## src/rtl/fetch_stage.sv

```systemverilog
// rtl/fetch_stage.sv - instruction fetch stage with PC register, imem handshake and IF/ID register
module fetch_stage #(
    parameter int                    DATA_WIDTH = 32,
    parameter logic [DATA_WIDTH-1:0] RESET_PC   = 32'h0000_0000,
    parameter logic [DATA_WIDTH-1:0] NOP_INSTR  = 32'h0000_0013
) (
    input  logic                  clk,
    input  logic                  rst,
    input  logic                  StallF_i,
    input  logic                  FlushD_i,
    input  logic                  PCSrcE_i,
    input  logic [DATA_WIDTH-1:0] PCTargetE_i,
    output logic                  imem_req_o,
    output logic [DATA_WIDTH-1:0] imem_addr_o,
    input  logic [DATA_WIDTH-1:0] imem_rdata_i,
    input  logic                  imem_valid_i,
    output logic [DATA_WIDTH-1:0] instr_o,
    output logic [DATA_WIDTH-1:0] PC_F_o,
    output logic [DATA_WIDTH-1:0] PC_Plus4_F_o,
    output logic                  valid_o
);

    // IDLE: free to issue; WAIT: request in flight; DISCARD: in-flight response
    // belongs to a squashed path; HOLD: word captured during a stall
    typedef enum logic [1:0] {
        IDLE    = 2'd0,
        WAIT    = 2'd1,
        DISCARD = 2'd2,
        HOLD    = 2'd3
    } state_t;

    state_t                state_q, state_d;
    logic [DATA_WIDTH-1:0] pc_q, pc_d;
    logic [DATA_WIDTH-1:0] hold_instr_q, hold_instr_d;
    logic [DATA_WIDTH-1:0] hold_pc_q, hold_pc_d;
    logic                  deliver;
    logic [DATA_WIDTH-1:0] deliver_instr;
    logic [DATA_WIDTH-1:0] deliver_pc;
    logic [DATA_WIDTH-1:0] target_aligned;
    logic [DATA_WIDTH-1:0] pc_plus4;

    // Redirect targets are forced word-aligned; the PC never carries low bits
    assign target_aligned = PCTargetE_i & ~DATA_WIDTH'(3);
    assign pc_plus4       = pc_q + DATA_WIDTH'(4);

    // A new request only goes out from IDLE, and never in the cycle of a redirect
    assign imem_req_o  = (state_q == IDLE) && !rst && !PCSrcE_i;
    assign imem_addr_o = pc_q;

    // Next-state, PC and hold-buffer logic; redirect always wins over stall
    always_comb begin
        state_d       = state_q;
        pc_d          = pc_q;
        hold_instr_d  = hold_instr_q;
        hold_pc_d     = hold_pc_q;
        deliver       = 1'b0;
        deliver_instr = imem_rdata_i;
        deliver_pc    = pc_q;
        case (state_q)
            IDLE: begin
                if (PCSrcE_i) begin
                    pc_d = target_aligned;
                end else begin
                    state_d = WAIT;
                end
            end
            WAIT: begin
                if (PCSrcE_i) begin
                    pc_d    = target_aligned;
                    state_d = imem_valid_i ? IDLE : DISCARD;
                end else if (imem_valid_i) begin
                    pc_d = pc_plus4;
                    if (StallF_i) begin
                        hold_instr_d = imem_rdata_i;
                        hold_pc_d    = pc_q;
                        state_d      = HOLD;
                    end else begin
                        deliver = 1'b1;
                        state_d = IDLE;
                    end
                end
            end
            DISCARD: begin
                if (PCSrcE_i) begin
                    pc_d = target_aligned;
                end
                if (imem_valid_i) begin
                    state_d = IDLE;
                end
            end
            HOLD: begin
                if (PCSrcE_i) begin
                    pc_d    = target_aligned;
                    state_d = IDLE;
                end else if (!StallF_i) begin
                    deliver       = 1'b1;
                    deliver_instr = hold_instr_q;
                    deliver_pc    = hold_pc_q;
                    state_d       = IDLE;
                end
            end
            default: state_d = IDLE;
        endcase
    end

    // State, PC and hold-buffer registers
    always_ff @(posedge clk) begin
        if (rst) begin
            state_q      <= IDLE;
            pc_q         <= RESET_PC;
            hold_instr_q <= '0;
            hold_pc_q    <= '0;
        end else begin
            state_q      <= state_d;
            pc_q         <= pc_d;
            hold_instr_q <= hold_instr_d;
            hold_pc_q    <= hold_pc_d;
        end
    end

    // IF/ID register: reset, then flush/redirect bubble, then stall hold, then deliver
    always_ff @(posedge clk) begin
        if (rst || FlushD_i || PCSrcE_i) begin
            instr_o      <= NOP_INSTR;
            PC_F_o       <= '0;
            PC_Plus4_F_o <= '0;
            valid_o      <= 1'b0;
        end else if (StallF_i) begin
            instr_o      <= instr_o;
            PC_F_o       <= PC_F_o;
            PC_Plus4_F_o <= PC_Plus4_F_o;
            valid_o      <= valid_o;
        end else if (deliver) begin
            instr_o      <= deliver_instr;
            PC_F_o       <= deliver_pc;
            PC_Plus4_F_o <= deliver_pc + DATA_WIDTH'(4);
            valid_o      <= 1'b1;
        end else begin
            instr_o      <= NOP_INSTR;
            PC_F_o       <= '0;
            PC_Plus4_F_o <= '0;
            valid_o      <= 1'b0;
        end
    end

endmodule

```

## config.mk

```make
export PLATFORM = ihp-sg13g2
export DESIGN_NAME = fetch_stage
export DESIGN_NICKNAME = d
export VERILOG_FILES = /design/src/rtl/fetch_stage.sv
export SDC_FILE = /design/constraint.sdc
export NUM_CORES = 1
export LEC_CHECK = 0
export BUFFER_PORTS_ARGS = -buffer_cell sg13g2_buf_4
export CAP_MARGIN = 15
export CORE_AREA = 18 18 266 269
export CTS_CLUSTER_SIZE = 4
export DETAILED_ROUTE_END_ITERATION = 16
export DIE_AREA = 0 0 284 287
export MAX_ROUTING_LAYER = Metal4
export PLACE_DENSITY = 0.5
export SETUP_SLACK_MARGIN = 0.02
export SLEW_MARGIN = 20
export SYNTH_ARGS = -nofsm -noshare
export SYNTH_HDL_FRONTEND = slang
export SYNTH_SLANG_ARGS = --single-unit
export TNS_END_PERCENT = 20
```

## constraint.sdc

```tcl
create_clock -name clk -period 1.9 [get_ports clk]
set_input_delay 0.285 -clock clk [delete_from_list [all_inputs] [get_ports clk]]
set_output_delay 0.285 -clock clk [all_outputs]
set_load 0.02 [all_outputs]
```

==> metrics list, run 1 <==
- The run finished, with violations left.
* Failing checks: fanout limit
- Transition time of the tightest slew-check pin: 0.323 ns
* Yosys top cell by area: sg13g2_dfrbpq_1
- The worst setup path is captured at a flop.
* Worst-case setup slack after placement: 0.138 ns
- The longest clock path from root to sink contains 3 buffers.
- In this run the cell area measured after placement is 22,600 um^2.
- Fin Clk Skew: 0.0109 ns
* Required time at the worst-slack endpoint: 2.16 ns
* Number of ports placed on the die boundary: 200
- Summed over all layers, the routed wires come to 48.3 mm.
* Leading cell type in the layout, fill and taps excluded: sg13g2_nand2_1
- Number of slew-limit violations in the final report: 0
- The cell area that synthesis handed to floorplanning was 18,300 um^2.
- The min-delay analysis places its worst path in the category in -> reg.
- Measured along the x axis, the die boundary spans 284 um.
* Die Height: 287 um
* Deepest level of the CTS H-tree: 5
- Startpoint of the most critical register-to-register path: state_q[0]
- The number of max-fanout violations in the final report was 1.
* Core region area: 61,800 um^2
- The routed layout has 9,171 vias.
- Post_cts resized: 0
* Final clock period utilization by the worst path: 0.889
- The worst setup path is of the reg -> reg kind.
- Synthesis produced 1,146 cells.
* Max cap viols: 0
- Buffers added to address setup during post-CTS repair amount to 0.
* Setup crit start: state_q[0]
- After detailed routing, the average wire length per cell comes to 29.9 um.
* Final instance area: 24,100 um^2
- Port Buffers: 195
- The pre-antenna-repair detailed-routing pass consisted of 6 iterations.
- Drt first-iter violations: 435
- Last element of the critical path: instr_o[4]
- For this design, the sink count on the clock tree is 191.
- Total track usage: 0.108
- Final cell count without fillers: 1,613
* Overall overflow remaining after global route: 0
- The initial antenna violation count was 0.
- Initial cell density of the core: 0.296
- Post-synth top area share: 0.511
- After detailed placement, the design holds a cell count of 1,563.
* DRC errors left: 0
* GPL Wtd Cong: 0.664
- In the routed layout, each cell is associated on average with a via count of 5.69.
- Of all nets on the critical path, the largest fanout is 8.
* Achievable Freq: 0.592 GHz
- Setup violations remaining at the end of the flow were counted as 0.
- Ranked by total cell area, the synthesized netlist is headed by sg13g2_dfrbpq_1 (51%), sg13g2_nand2_1 (7.9%), sg13g2_a21oi_1 (5.5%).
- TritonCTS built the clock tree.
- Internal power of the cells: 8260 uW
* Endpoint of the worst-slack reg-to-reg timing path: instr_o[4]
- Filler Cells Inserted: 3,960
- Setup TNS after final layout: 0 ns
* Setup ws final: 0.211 ns
- Post-synth top flop: sg13g2_dfrbpq_1
* Minimum period implied by the final worst setup slack: 1.69 ns
* Leakage power summed over all cells: 2.48 uW
- Of the cells placed in the final design, the portion with a size suffix greater than 1 is 0.167.
* Synthesized area per cell: 16.0 um^2
* Clock tree root driver cell: sg13g2_buf_8
- Setup slack on the worst reg-to-reg path comes out at 0.21 ns.
- Setup repair after global routing left no endpoint under its margin.
- For this run, the number of Yosys warnings is 1.
- Share of total power in combinational logic: 0.061
* Inserted Diodes: 0
* DPL Wire Length: 38.7 mm
- Compared with the post-synthesis result, the final layout area differs by 31.6%.
- Critical Path AT: 1.95 ns
- Count of antenna-violating nets left after detailed routing: 0
- The number of hold violations in the final report was 0.
- NetSw: 1730 uW
- Across the VDD grid, the largest voltage drop is 0.0167 V.
* Clk slew on worst S/H paths: 0.03 ns
* Global-route wire length before repair: 71.9 mm
- Total of hold buffers inserted after clock tree synthesis: 0
- For this run, the register share of the synthesized area comes to 0.511.
* Number of global-route vias before repair: 9,663
- Top library cells by usage in the layout, fill and taps aside: sg13g2_nand2_1 (199), sg13g2_buf_4 (198), sg13g2_dfrbpq_1 (191), sg13g2_tiehi (191), sg13g2_buf_1 (132)
* Total Nets Final: 1,684
- CTS buffer count: 49
- Number of distinct standard cells referenced by the synthesized netlist: 36
- Relative contribution of the clock network to total power: 0.382
* Worst skew pair latency: 0.38 ns
- Along the worst hold path, the cell count comes to 3.
* Relative max-transition margin: 0.871
- Worst-case hold slack: 0.0827 ns
- Of the total power, registers draw 0.557.
* Synth Register Bits: 191
- The floorplan step defined a die boundary enclosing 81,500 um^2.
- Largest net degree at the start of global routing: 17
- Tapcells: 0
* Worst Reg-to-Reg Cells: 9
- Share of total power consumed by net switching: 0.173
- STA classifies the critical path startpoint as a flop.
* Number of rows in the core area: 66
- Dividing total power by cell area gives a power density of 415 nW/um^2.
[how the worst min path moves through the flow]
stage               startpoint         endpoint  slack [ns]
4_1_cts        imem_rdata_i[5]  hold_instr_q[5]        0.05
3_5_place_dp      hold_pc_q[1]     hold_pc_q[1]        0.27
2_1_floorplan     hold_pc_q[0]     hold_pc_q[0]        0.25
5_1_grt        imem_rdata_i[2]  hold_instr_q[2]        0.04
6_report       imem_rdata_i[5]  hold_instr_q[5]        0.08
3_3_place_gp      hold_pc_q[1]     hold_pc_q[1]        0.27
[through the flow]
| stage | power, uW | util |
|---|---|---|
| after floorplan | 5940 | - |
| final | 9990 | 0.390 |
| after global routing | 10300 | 0.390 |
| after global placement | 6220 | 0.365 |
| after CTS | 10100 | 0.390 |
| after detailed placement | 6220 | 0.365 |
[power groups by stage]
stage	registers [uW]	logic (uW)	clock network [uW]
2_1_floorplan	5620	314	0
3_3_place_gp	5610	608	0
3_5_place_dp	5610	609	0
4_1_cts	5560	611	3890
5_1_grt	5560	677	4070
6_report	5560	608	3820
[area by class of cell]
| class | count | area (um^2) | share of cell area |
|---|---|---|---|
| sequential | 191 | 9360 | 0.389 |
| multi-input combinational | 807 | 7700 | 0.320 |
| timing repair buffer | 342 | 3940 | 0.164 |
| clock buffer | 49 | 1500 | 0.0625 |
| tie | 193 | 1400 | 0.0582 |
| inverter | 30 | 163 | 0.00678 |
| clock inverter | 1 | 5.44 | 0.000226 |
[flip-flops by register name, summed over array words and instances, names as in the netlist]
register	cells
state_q	2
instr_o	32
hold_pc_q	32
hold_instr_q	32
PC_Plus4_F_o	30
imem_addr_o	30
PC_F_o	32
valid_o	1
[cells in the mapped netlist, drive strengths merged, types with 6 or more instances]
master,instances
xnor2,22
a22oi,47
or3,8
nor4,13
nor2,111
and2,19
or2,9
buf,116
o21ai,58
nand4,6
a21oi,111
nand2,199
nand3,30
a21o,10
a221oi,40
nor3,54
mux2,24
dfrbpq,191
and3,11
inv,30
or4,7
nor2b,11
[per-layer routing]
metal,wire [um],up-vias,part of all wire,global-route usage
Metal4,738,0,0.015,0
Metal1,-,4844,-,-
Metal3,22200,119,0.46,0.131
Metal2,25300,4208,0.52,0.188
Metal5,0,-,0,-
[cell families after synthesis]
logic type | synth area share
buffers and inverters | 0.0669
xor gates and xnor gates | 0.0214
and+or+nand+nor | 0.225
muxes | 0.0238
DFF | 0.511
AOI/OAI and AO/OA | 0.151
other | 0.000793
[worst max-delay path, stage by stage (launching register included)]
cell and delay [ns]:
sg13g2_dfrbpq_1 0.20, sg13g2_buf_1 0.17, sg13g2_nand2b_1 0.16, sg13g2_nor3_1 0.15
sg13g2_buf_2 0.15, sg13g2_buf_1 0.22, sg13g2_buf_1 0.24, sg13g2_a221oi_1 0.13
sg13g2_a21oi_1 0.09, sg13g2_nand2_1 0.06
Note: power is estimated with default switching activity, not from simulation.
==> inputs of run 2 (changes only) <==
Settings changed: CTS_CLUSTER_DIAMETER set to 40.
Clock period 1.9 ns to 1.8 ns, I/O delays scaled along.
==> metrics list, run 2 (synthesis results as in run 1) <==
- Relative to the synthesized area, the layout overhead comes to 32.3%.
- The number of hold violations in the final report was 0 (unchanged).
* Number of rows in the core area: 66 (unchanged)
* Tapcells: 0 (unchanged)
* Achievable Freq: 0.614 GHz (+3.7%)
- The worst hold path belongs to the class in -> reg.
- CTS buffer count: 49 (unchanged)
- Critical path's top delay family: simple AND/OR/NAND/NOR gates
- Clk slew on worst S/H paths: 0.03 ns (about the same)
- Die Height: 287 um (unchanged)
- Cell depth of the worst setup path: 8 (-1)
- The core outline area was 61,800 um^2 (unchanged).
- By startpoint and endpoint, the worst setup path is classified as reg -> reg.
- The count of unresolved DRC violations after routing was 0 (unchanged).
* Max cap viols: 0 (unchanged)
* Outcome: finished, violations left
* Worst Reg-to-Reg Cells: 8 (-1)
- The worst path buffer plus inverter count is 2 (-2).
- Total vias in the final route: 9,227 (+0.61%)
* Post-Place Cells: 1,573 (+0.64%)
- The global routing usage summed across all routing layers is 0.108 (-0.000455).
* Overall overflow remaining after global route: 0 (unchanged)
* TritonCTS Sinks: 191 (unchanged)
- The checks that failed: fanout limit.
- Final cell count without fillers: 1,623 (+0.62%)
- Worst R2R Setup Slack: 0.17 ns (-0.04 ns)
* Pins over their fanout limit: 1 (unchanged)
- Power, Total: 10,500 uW (+5.3%)
- Endpoint of the worst-slack reg-to-reg timing path: PC_Plus4_F_o[21]
- Top library cells by usage in the layout, fill and taps aside: sg13g2_nand2_1 (199), sg13g2_buf_4 (198), sg13g2_dfrbpq_1 (191), sg13g2_tiehi (191), sg13g2_buf_1 (134)
* GPL Wtd Cong: 0.671 (+1.0%)
- Setup TNS after final layout: 0 ns (unchanged)
- Peak VDD IR: 0.00740 V (-56%)
* Detailed-route vias per instance: 5.69 (about the same)
- The required arrival time at the worst endpoint was 2.06 ns (-0.10 ns).
* Number of slew-limit violations in the final report: 0 (unchanged)
- The largest clock skew in the final design came to 0.00818 ns (-0.00273 ns).
- Worst path max stage delay: 0.22 ns (-0.02 ns)
- Last element of the critical path: PC_Plus4_F_o[21]
- The half-perimeter wire length after placement came to 39.2 mm (+1.2%).
* Worst-case hold slack: 0.0664 ns (-0.0163 ns)
- Port Buffers: 195 (unchanged)
- Startpoint of the most critical register-to-register path: state_q[1]
* Total die area: 81,500 um^2 (unchanged)
- Total Nets Final: 1,694 (+0.59%)
* Leakage power summed over all cells: 2.46 uW (-0.54%)
* Category of the worst setup path capture point: flop
* Final clock period utilization by the worst path: 0.905 (+0.0163)
* Deepest level of the CTS H-tree: 5 (unchanged)
- The slew at the pin closest to its max-slew limit is 0.388 ns (+0.0655 ns).
* CTS tree: done
- The die width was 284 um (unchanged).
- Max Buffers Root-to-Sink: 3 (unchanged)
- CP max FO: 8 (unchanged)
- Setup crit start: state_q[1]
- Leaving out fill and tap cells, the most frequent cell in the layout is sg13g2_nand2_1.
- The first-pass GRT wire length is 72.0 mm (+0.15%).
* Largest net degree at the start of global routing: 17 (unchanged)
* Detailed-route wire length per cell: 29.8 um (-0.48%)
- The initial antenna violation count was 0 (unchanged).
- The starting density of the core is 0.296 (unchanged).
- Count of antenna-violating nets left after detailed routing: 0 (unchanged)
- The violation count after the first detailed-routing iteration came to 494 (+14%).
* Number of global-route vias before repair: 9,772 (+1.1%)
* Worst skew pair latency: 0.38 ns (about the same)
* Post-CTS Setup Bufs: 0 (unchanged)
* Post-detailed-routing wire length: 48.4 mm (+0.14%)
- Crit path launch type: flop
- Relative max-transition margin: 0.845 (-0.0261)
- Critical Path AT: 1.89 ns (-0.06 ns)
- Minimum period implied by the final worst setup slack: 1.63 ns (-0.0595 ns)
- Setup repair after global routing left no endpoint under its margin.
* Final core area utilization: 0.392 (+0.00223)
* Clock tree root driver cell: sg13g2_buf_8
- Cell at the slowest stage of the critical path: sg13g2_nor2b_2
- Inserted Diodes: 0 (unchanged)
- The number of I/O pins came to 200 (unchanged).
- The number of fill cells in the layout was 3,971 (+0.28%).
- Detailed-routing iteration count for the pre-antenna-repair pass: 4 (-2)
- The fraction of layout cells with a size suffix above 1 was 0.171 (+0.00452).
* Ordered list of cells on the worst path: nor2b_2, nand2_1, buf_1, buf_1, mux2_1, nand3_1, or4_1, nand3_1
- Power density over the cells: 434 nW/um^2 (+4.7%)
- Final count of negative-setup-slack endpoints: 0 (unchanged)
-- run 2: cell type report --
class	count	area (um^2)	area share
Clock buffer	49	1500	0.0621
Clock inverter	1	5.44	0.000225
Inverter	30	163	0.00674
Multi-Input combinational cell	807	7710	0.318
Sequential cell	191	9360	0.386
Tie cell	193	1400	0.0579
Timing Repair Buffer	352	4070	0.168
-- run 2: metal layers --
| metal | track usage | up-vias | routed length [um] |
|---|---|---|---|
| Metal1 | - | 4862 | - |
| Metal2 | 0.190 | 4227 | 25500 |
| Metal3 | 0.128 | 138 | 22000 |
| Metal4 | 0 | 0 | 894 |
| Metal5 | - | - | 0 |
-- run 2: how the worst min path moves through the flow --
stage	from	end	slack (ns)	cells after the start
finish	imem_rdata_i[20]	hold_instr_q[20]	0.07	3
global route	rst	imem_addr_o[21]	0.03	2
CTS	PCTargetE_i[21]	imem_addr_o[21]	0.03	3
detailed placement	hold_pc_q[0]	hold_pc_q[0]	0.27	1
global placement	hold_pc_q[1]	hold_pc_q[1]	0.27	1
floorplan	hold_pc_q[0]	hold_pc_q[0]	0.25	1
-- run 2: worst register-to-register path: cells and delay by family, from the launching register on --
kind | cells | stage delay (ns)
buffers and inverters | 2 | 0.33
flip-flops | 1 | 0.20
multiplexers | 1 | 0.22
AND/OR/NAND/NOR | 5 | 0.75
-- run 2: metrics by stage --
step	setup slack (ns)	instance area [um^2]
2_1_floorplan	0.310	19700
3_3_place_gp	0.0640	22700
3_5_place_dp	0.0682	22700
4_1_cts	0.172	24200
5_1_grt	0.0210	24200
6_report	0.171	24200
-- run 2: power breakdown --
| group | internal [uW] | total, uW | switching [uW] |
|---|---|---|---|
| clock | 2640 | 4000 | 1360 |
| sequential | 5820 | 5870 | 46.4 |
| combinational | 254 | 647 | 393 |
| total | 8720 | 10500 | 1800 |
-- run 2: what timing repair did --
item,CTS,global route
resized for setup,0,1
endpoints found under the setup margin,0,15
hold buffers,0,0
==> inputs of run 3 (changes only) <==
Settings changed: CELL_PAD_IN_SITES_DETAIL_PLACEMENT set to 0, CELL_PAD_IN_SITES_GLOBAL_PLACEMENT set to 1, CTS_BUF_LIST set to sg13g2_buf_8, PLACE_DENSITY 0.5 to 0.6.
==> metrics list, run 3 (synthesis results as in run 1) <==
- Minimum period implied by the final worst setup slack: 1.61 ns (-0.0208 ns)
* Fin Clk Skew: 0.00610 ns (-0.00209 ns)
- Pins over their fanout limit: 1 (unchanged)
- Hold Crit Class: in -> reg
- Failing checks: fanout limit
- The TritonCTS buffer count was 49 (unchanged).
- Die Height: 287 um (unchanged)
- The routed length on Metal4 came to 782 um (-13%).
- The initial antenna violation count was 0 (unchanged).
- The number of hold violations in the final report is 0 (unchanged).
- TritonCTS built the clock tree.
* Synth-to-layout area growth: 30.6%
- DPL Wire Length: 39.3 mm (+0.35%)
- The first-pass iteration count of the detailed router came to 4 (unchanged).
- The flow ran to the end, but the final reports show violations.
- Deepest level of the CTS H-tree: 5 (unchanged)
* Clk slew on worst S/H paths: 0.03 ns (about the same)
* Leading cell type in the layout, fill and taps excluded: sg13g2_buf_4
- GPL Wtd Cong: 0.659 (-1.9%)
- Final cell count without fillers: 1,629 (+0.37%)
- Transition time of the tightest slew-check pin: 0.380 ns (-0.00856 ns)
- TritonCTS Sinks: 191 (unchanged)
- Leakage power summed over all cells: 2.47 uW (+0.30%)
- The post-cts hold buffer count is 0 (unchanged).
- The core outline area is 61,800 um^2 (unchanged).
- Max Buffers Root-to-Sink: 3 (unchanged)
* Detailed-route vias per instance: 5.69 (about the same)
- The die width was 284 um (unchanged).
* Relative max-transition margin: 0.849 (+0.00341)
* Final count of negative-setup-slack endpoints: 0 (unchanged)
* Number of slew-limit violations in the final report: 0 (unchanged)
- Worst skew pair latency: 0.31 ns (-0.07 ns)
* Power density over the cells: 409 nW/um^2 (-5.9%)
* Post_cts resized: 0 (unchanged)
- Crit path launch type: flop
* Required time at the worst-slack endpoint: 2.00 ns (-0.06 ns)
- Total track usage: 0.108 (about the same)
- Metal2 layer wirelength in the final routing: 25.1 mm (-1.7%)
- STA classifies the critical path endpoint as a flop.
* Tapcells: 0 (unchanged)
- Total Nets Final: 1,700 (+0.35%)
- The remaining number of nets flagged by the antenna check after routing was 0 (unchanged).
* Overall overflow remaining after global route: 0 (unchanged)
* Drt first-iter violations: 394 (-20%)
- DRC errors left: 0 (unchanged)
- Number of rows in the core area: 66 (unchanged)
- Setup repair after global routing left no endpoint under its margin.
* Critical Path AT: 1.80 ns (-0.09 ns)
- Total die area: 81,500 um^2 (unchanged)
- The number of I/O pins came to 200 (unchanged).
- The count of inserted antenna diode cells came to 0 (unchanged).
- The final-layout setup total negative slack came to 0 ns (unchanged).
- Peak VDD IR: 0.00507 V (-32%)
- Achievable Freq: 0.622 GHz (+1.3%)
- The number of global-route vias before repair is 9,942 (+1.7%).
* Post-CTS Setup Bufs: 0 (unchanged)
- Post-detailed-routing wire length: 48.4 mm (about the same)
- The maximum fanout along the worst path is 7 (-1).
- Largest net degree at the start of global routing: 17 (unchanged)
- Routed length on Metal3: 22.5 mm (+2.5%)
- Port Buffers: 195 (unchanged)
- Final clock period utilization by the worst path: 0.894 (-0.0115)
- Initial cell density of the core: 0.296 (unchanged)
* CP Class: reg -> reg
* Clock tree root driver cell: sg13g2_buf_8
* Detailed-route wire length per cell: 29.7 um (-0.36%)
* Top library cells by usage in the layout, fill and taps aside: sg13g2_buf_4 (201), sg13g2_nand2_1 (199), sg13g2_dfrbpq_1 (191), sg13g2_tiehi (191), sg13g2_buf_1 (140)
* Proportion of layout cells with a drive suffix above 1: 0.170 (-0.00124)
- The cell count after placement is 1,579 (+0.38%).
- Global-route wire length before repair: 72.1 mm (+0.12%)
- Total vias in the final route: 9,264 (+0.40%)
* Final core area utilization: 0.387 (-0.00502)
* Max cap viols: 0 (unchanged)
==> run 3: cell count changes in the layout (fill, tap and decap cells not counted) <==
cell and change:
sg13g2_buf_4 +3, sg13g2_buf_8 +15, sg13g2_buf_16 -16, sg13g2_nor3_1 +1, sg13g2_nor3_2 -1, sg13g2_buf_2 -2, sg13g2_buf_1 +6
==> run 3: final cells by class <==
class,count,area [um^2]
fillers,4003,37900
flip-flops and latches,191,9360
multi-input cells,807,7700
repair buffers,358,4120
tie cells,193,1400
clock buffers,49,1160
inverters,30,163
clock inverters,1,5.44
==> run 3: metal layers <==
metal / vias to the layer above / global-route usage / share of wire
Metal5: - / - / 0
Metal4: 0 / 0.000589 / 0.016
Metal3: 125 / 0.133 / 0.47
Metal2: 4259 / 0.184 / 0.52
Metal1: 4880 / - / -
==> run 3: per-stage QoR <==
step           hold slack, ns  total power (uW)  instance area [um^2]  setup slack, ns
2_1_floorplan           0.252              6270                 19700            0.310
3_3_place_gp            0.267              6570                 22700           0.0173
3_5_place_dp            0.265              6570                 22700           0.0154
4_1_cts                 0.101              9850                 23900            0.162
5_1_grt                 0.101             10100                 23900           0.0320
6_report                0.134              9770                 23900            0.191
==> run 3: worst paths after layout <==
kind                    start                to  slack, ns  cells past startpoint
max                state_q[0]  PC_Plus4_F_o[30]       0.19                      8
min          imem_rdata_i[24]  hold_instr_q[24]       0.13                      3
max reg2reg        state_q[0]  PC_Plus4_F_o[30]       0.19                      8
min reg2reg      hold_pc_q[0]      hold_pc_q[0]       0.27                      1
==> run 3: power by group <==
part / internal, uW / total (uW) / switching, uW
Sequential: 5820 / 5870 / 45.9
Combinational: 255 / 647 / 392
Clock: 2000 / 3260 / 1260
Total: 8070 / 9770 / 1700
==> run 3: worst max-delay path: stages, from the launching register on <==
cell             delay, ns
sg13g2_dfrbpq_1       0.21
sg13g2_nor2b_2        0.23
sg13g2_buf_1          0.15
sg13g2_and3_1         0.15
sg13g2_a21oi_1        0.07
sg13g2_nor4_2         0.27
sg13g2_buf_1          0.19
sg13g2_mux2_1         0.18
sg13g2_nand3_1        0.04
